--- config.mk ---
export PLATFORM = asap7
export DESIGN_NAME = wb_regfile
export DESIGN_NICKNAME = d
export VERILOG_FILES = /design/src/rtl/wb_regfile.sv
export SDC_FILE = /design/constraint.sdc
export NUM_CORES = 2
export LEC_CHECK = 0
export ABC_AREA = 1
export BUFFER_PORTS_ARGS = -buffer_cell BUFx2_ASAP7_75t_R
export CORE_MARGIN = 1
export CORE_UTILIZATION = 55
export CORNER = BC
export CTS_CLUSTER_SIZE = 24
export DETAILED_ROUTE_END_ITERATION = 12
export GPL_TIMING_DRIVEN = 0
export PLACE_DENSITY = 0.7
export SLEW_MARGIN = 15
export SYNTH_ARGS = -nofsm -noshare
export SYNTH_HDL_FRONTEND = slang
export SYNTH_SLANG_ARGS = --single-unit
--- constraint.sdc ---
# times in ps, capacitances in fF
create_clock -name clk -period 260 [get_ports clk]
set_clock_uncertainty 15 [all_clocks]
set_input_delay 13 -clock clk [delete_from_list [all_inputs] [get_ports clk]]
set_output_delay 13 -clock clk [all_outputs]
set_load 0.5 [all_outputs]
--- src/rtl/wb_regfile.sv ---
// Writeback-stage register file: load extraction, commit, bypass, retire count.
// Ports: clk, rst_n, *_from_wb writeback bundle, rs1/rs2 read ports, load_misalign, retire_cnt.
module wb_regfile (
  input  logic        clk,
  input  logic        rst_n,
  input  logic [4:0]  rd_from_wb,
  input  logic        write_reg_from_wb,
  input  logic        read_mem_from_wb,
  input  logic [2:0]  funct3_from_wb,
  input  logic [31:0] result_from_wb,
  input  logic [31:0] data_from_mem_from_wb,
  input  logic [4:0]  rs1_addr,
  input  logic [4:0]  rs2_addr,
  output logic [31:0] rs1_data,
  output logic [31:0] rs2_data,
  output logic        load_misalign,
  output logic [31:0] retire_cnt
);

  logic [31:0] regs [1:31];
  logic [31:0] cnt_q;
  logic        mis_q;

  logic        is_b;
  logic        is_h;
  logic        is_w;
  logic        sx;
  logic        ld_b;
  logic        ld_h;
  logic        ld_w;
  logic        alu;
  logic [7:0]  byte_v;
  logic [15:0] half_v;
  logic [31:0] wb_val;
  logic        mis_now;
  logic        commit;

  // Undefined size codes (011/110/111) fall through to word loads.
  always_comb begin
    is_b = (funct3_from_wb[1:0] == 2'b00);
    is_h = (funct3_from_wb[1:0] == 2'b01) &&
           !(funct3_from_wb == 3'b111);
    is_w = !(is_b || is_h);
    sx   = !funct3_from_wb[2];
  end

  always_comb begin
    ld_b = read_mem_from_wb && is_b;
    ld_h = read_mem_from_wb && is_h;
    ld_w = read_mem_from_wb && is_w;
    alu  = !read_mem_from_wb;
  end

  always_comb begin
    byte_v = data_from_mem_from_wb[7:0];
    unique case (result_from_wb[1:0])
      2'd0: byte_v = data_from_mem_from_wb[7:0];
      2'd1: byte_v = data_from_mem_from_wb[15:8];
      2'd2: byte_v = data_from_mem_from_wb[23:16];
      2'd3: byte_v = data_from_mem_from_wb[31:24];
      default: byte_v = data_from_mem_from_wb[7:0];
    endcase
  end

  always_comb begin
    half_v = result_from_wb[1] ?
             data_from_mem_from_wb[31:16] :
             data_from_mem_from_wb[15:0];
  end

  always_comb begin
    wb_val = result_from_wb;
    unique case (1'b1)
      alu:  wb_val = result_from_wb;
      ld_b: wb_val = {{24{sx & byte_v[7]}}, byte_v};
      ld_h: wb_val = {{16{sx & half_v[15]}}, half_v};
      ld_w: wb_val = data_from_mem_from_wb;
      default: wb_val = result_from_wb;
    endcase
  end

  // Gated on the write enable so idle (possibly X) inputs
  // never raise a misalign pulse.
  always_comb begin
    mis_now = write_reg_from_wb && read_mem_from_wb &&
              ((is_h && result_from_wb[0]) ||
               (is_w && (result_from_wb[1:0] != 2'b00)));
    commit  = write_reg_from_wb &&
              (rd_from_wb != 5'd0) && !mis_now;
  end

  always_ff @(posedge clk or negedge rst_n) begin
    if (!rst_n) begin
      for (int i = 1; i < 32; i++) begin
        regs[i] <= 32'd0;
      end
    end else if (commit) begin
      regs[rd_from_wb] <= wb_val;
    end
  end

  always_ff @(posedge clk or negedge rst_n) begin
    if (!rst_n) begin
      cnt_q <= 32'd0;
      mis_q <= 1'b0;
    end else begin
      mis_q <= mis_now;
      if (commit) begin
        cnt_q <= cnt_q + 32'd1;
      end
    end
  end

  // Read ports: index 0 and reset force zero, then bypass, then storage.
  always_comb begin
    rs1_data = 32'd0;
    if (rst_n && (rs1_addr != 5'd0)) begin
      if (commit && (rs1_addr == rd_from_wb)) begin
        rs1_data = wb_val;
      end else begin
        rs1_data = regs[rs1_addr];
      end
    end
  end

  always_comb begin
    rs2_data = 32'd0;
    if (rst_n && (rs2_addr != 5'd0)) begin
      if (commit && (rs2_addr == rd_from_wb)) begin
        rs2_data = wb_val;
      end else begin
        rs2_data = regs[rs2_addr];
      end
    end
  end

  assign load_misalign = mis_q;
  assign retire_cnt    = cnt_q;

endmodule

==> flow_metrics.tcl <==
set metrics [dict create \
    final_common_cell "OAI21x1" \
    ys_seq_area_frac 0.370 \
    wl_m4_um 11100 \
    cts_tree "done" \
    syn_inst 8005 \
    ys_ff_latch 1025 \
    firstDrtPassIters 8 \
    grt_pass1_wl_um 62900 \
    wl_m2_um 11700 \
    relSlewSlack 0.0603 \
    yosys-top-cells-area "DFFASRHQNx1, OAI21x1, OA21x2" \
    cp_max_fo 10 \
    via_per_inst 9.60 \
    core_mm2 0.00190 \
    cts_max_path_buffers 3 \
    cp_cell_sequence "BUFx3 -> INVx3 -> NOR2x2 -> BUFx3 -> BUFx3 -> AOI22x1 -> NAND2x1 -> AO21x1 -> OAI21x1 -> AOI21x1 -> BUFx3" \
    clkSlewWorstSetupHoldPaths_ps 19 \
    synth_top_area_frac 0.370 \
    p_leak_nw 614 \
    grt_pass1_vias 76162 \
    antennaDiodeCount 0 \
    num_vias 96358 \
    route.detailed.drc 0 \
    grt_max_degree 108 \
    ioPinCount 183 \
    fin_area_mm2 0.00119 \
    comb_power_share 0.388 \
    ant_nets 0 \
    netlist_area_mm2 0.00105 \
    dieArea_mm2 0.00209 \
    worstPathRequired_ps 232 \
    p_int_w 0.0129 \
    synth-main-ff-cell "DFFASRHQNx1" \
    grt_overflow_total 0 \
    violations "negative setup slack" \
    htree_num_levels 2 \
    synth_top_cell_by_area "DFFASRHQNx1" \
    die_h_um 45.7 \
    p_clk_frac 0.263 \
    ys_types 37 \
    crit_path_end_kind "output pin" \
    critPathKind "in2out" \
    dpl_cell_area_mm2 0.00112 \
    dp_hpwl_um 36300 \
    p_total_w 0.0213 \
    max_cap_violations 0 \
    dr_wl_m3_um 20900 \
    start_util 0.554 \
    critPathMaxStageDelay_ps 40 \
    place_congestion 0.800 \
    grt.total_usage 0.271 \
    crit_top_cell "BUFx3" \
    finalCritPeriodShare 1.20 \
    rsz0062_at_grt "true" \
    cp_slowest_cell "BUFx3" \
    p_sw_w 0.00832 \
    tightest_slew_ps 301 \
    worstHoldStart "data_from_mem_from_wb[9]" \
    port_buffers 170 \
    drt_iter0_markers 2658 \
    placedCellCount 9613 \
    cts_buffers 55 \
    fin_nets 9682 \
    hold_class "in2reg" \
    clk_latency_ps 89 \
    drive_gt1_frac 0.255 \
    yosysWarnings 1 \
    die_x_um 45.7 \
    r2r-start "retire_cnt[0]" \
    layout_common_cells "OAI21x1, DFFASRHQNx1, TIEHIx1, INVx1, NAND2x1" \
    critPathLaunchType "primary input" \
    finalSetupViolations 102 \
    max_freq_mhz 3220 \
    vdd_ir_drop_max_mv 15.5 \
    synthArstFlopShare 1.00 \
    period_minus_slack_ps 311 \
    synth_area_per_cell_um2 0.131 \
    finalMaxSlewViolations 0 \
    utilization 0.626 \
    routedWlPerCell_um 4.90 \
    root_buffer "BUFx16f" \
    crit_arrival_ps 283 \
    n_fill_cell 10440 \
    hold_viol_final 0 \
    wl_um 49200 \
    syn_to_final_growth_pct 13.1 \
    p_seq_frac 0.349 \
    cp_num_buf_inv 5 \
    cp-startpoint "rs2_addr[0]" \
    crit_family "buffers and inverters" \
    netSwitchingFraction 0.392 \
    cts.sinks 1025 \
    final_cells 10042 \
    powerDensity_mw_per_mm2 17900 \
    status "complete, but fails checks" \
    setup_ws_ps -50.9 \
    row_count 161 \
]
power by group through the flow:
stage,logic (W),registers (W),clock network [W]
after global routing,0.00834,0.00745,0.00566
after CTS,0.00790,0.00739,0.00550
after detailed placement,0.00761,0.00748,0
final,0.00826,0.00741,0.00559
after floorplan,0.00612,0.00739,0
after global placement,0.00749,0.00779,0
area by class of cell:
cell class                      count  area [um^2]  area share
Timing Repair Buffer              511         44.1      0.0372
Clock inverter                     24         2.64     0.00222
Buffer                            728         63.6      0.0536
Inverter                         1073         49.6      0.0418
Sequential cell                  1025          389       0.327
Tap cell                          403         11.8     0.00990
Tie cell                         1025         44.8      0.0378
Clock buffer                       76         27.3      0.0230
Multi-Input combinational cell   5177          555       0.467
registers in the layout, summed over array words and instances (netlist names):
register / cells
load_misalign: 1
regs: 992
retire_cnt: 32
repair_timing:
action                                   CTS  global route
endpoints found under the setup margin    64           138
hold buffers                             211             1
setup buffers                             72            37
endpoints found under the hold margin   1209             2
cloned                                     7             2
pin swaps                                145           102
routing by layer:
metal	vias up	share of wire	GRT usage
M6	51	0.012	0.00601
M7	-	0.0023	0.00432
M1	28570	-	-
M2	51662	0.24	0.514
M5	447	0.095	0.150
M4	2819	0.23	0.196
M3	12809	0.43	0.491
cell usage after synthesis (7+ instances only):
library cell and count:
OA21x2 706, BUFx2 531, INVx1 1051, OAI22x1 23
XOR2x2 21, BUFx3 112, INVx2 21, BUFx5 7
AOI21x1 561, NAND3x1 113, AO21x1 506, NOR3x1 14
NAND2x1 807, NOR2x1 491, AO22x1 108, DFFASRHQNx1 1025
BUFx6f 65, AND2x2 182, AOI22x1 328, BUFx4 12
OAI21x1 1233, AND3x1 28, OR5x1 13, NAND2x2 14
metrics by stage:
stage               setup TNS, ps  hold WS, ps  setup slack, ps
floorplan                       0        -18.9             28.8
global placement         -1262660         27.9            -1620
detailed placement         -49353         5.60             -184
CTS                         -2392       0.0697            -51.2
global route                -2141        0.661            -43.8
finish                      -2643        0.951            -50.9
final timing paths:
| path | endpoint | slack (ps) | depth (start not counted) |
|---|---|---|---|
| setup / recovery | rs2_data[6] | -51 | 11 |
| hold / removal | regs[9] | 1 | 7 |
| setup reg to reg | retire_cnt[28] | 22 | 8 |
| hold reg to reg | retire_cnt[7] | 29 | 1 |
| max in group asynchronous | regs[36] | -9 | 9 |
| min in group asynchronous | regs[754] | 12 | 9 |
kinds of logic after synthesis:
logic type | share of synthesized area
AO/OA/AOI/OAI | 0.373
buffers and inverters | 0.102
AND/OR/NAND/NOR | 0.150
flip-flops | 0.370
XOR/XNOR | 0.00382
other | 0.0000417
worst reg2reg max path, delay by kind of cell, from the launching register on:
kind | cells | stage delay, ps
xor+xnor | 1 | 26
flops | 1 | 52
simple gates | 7 | 129
No activity file was read; power rests on OpenSTA's default activity.
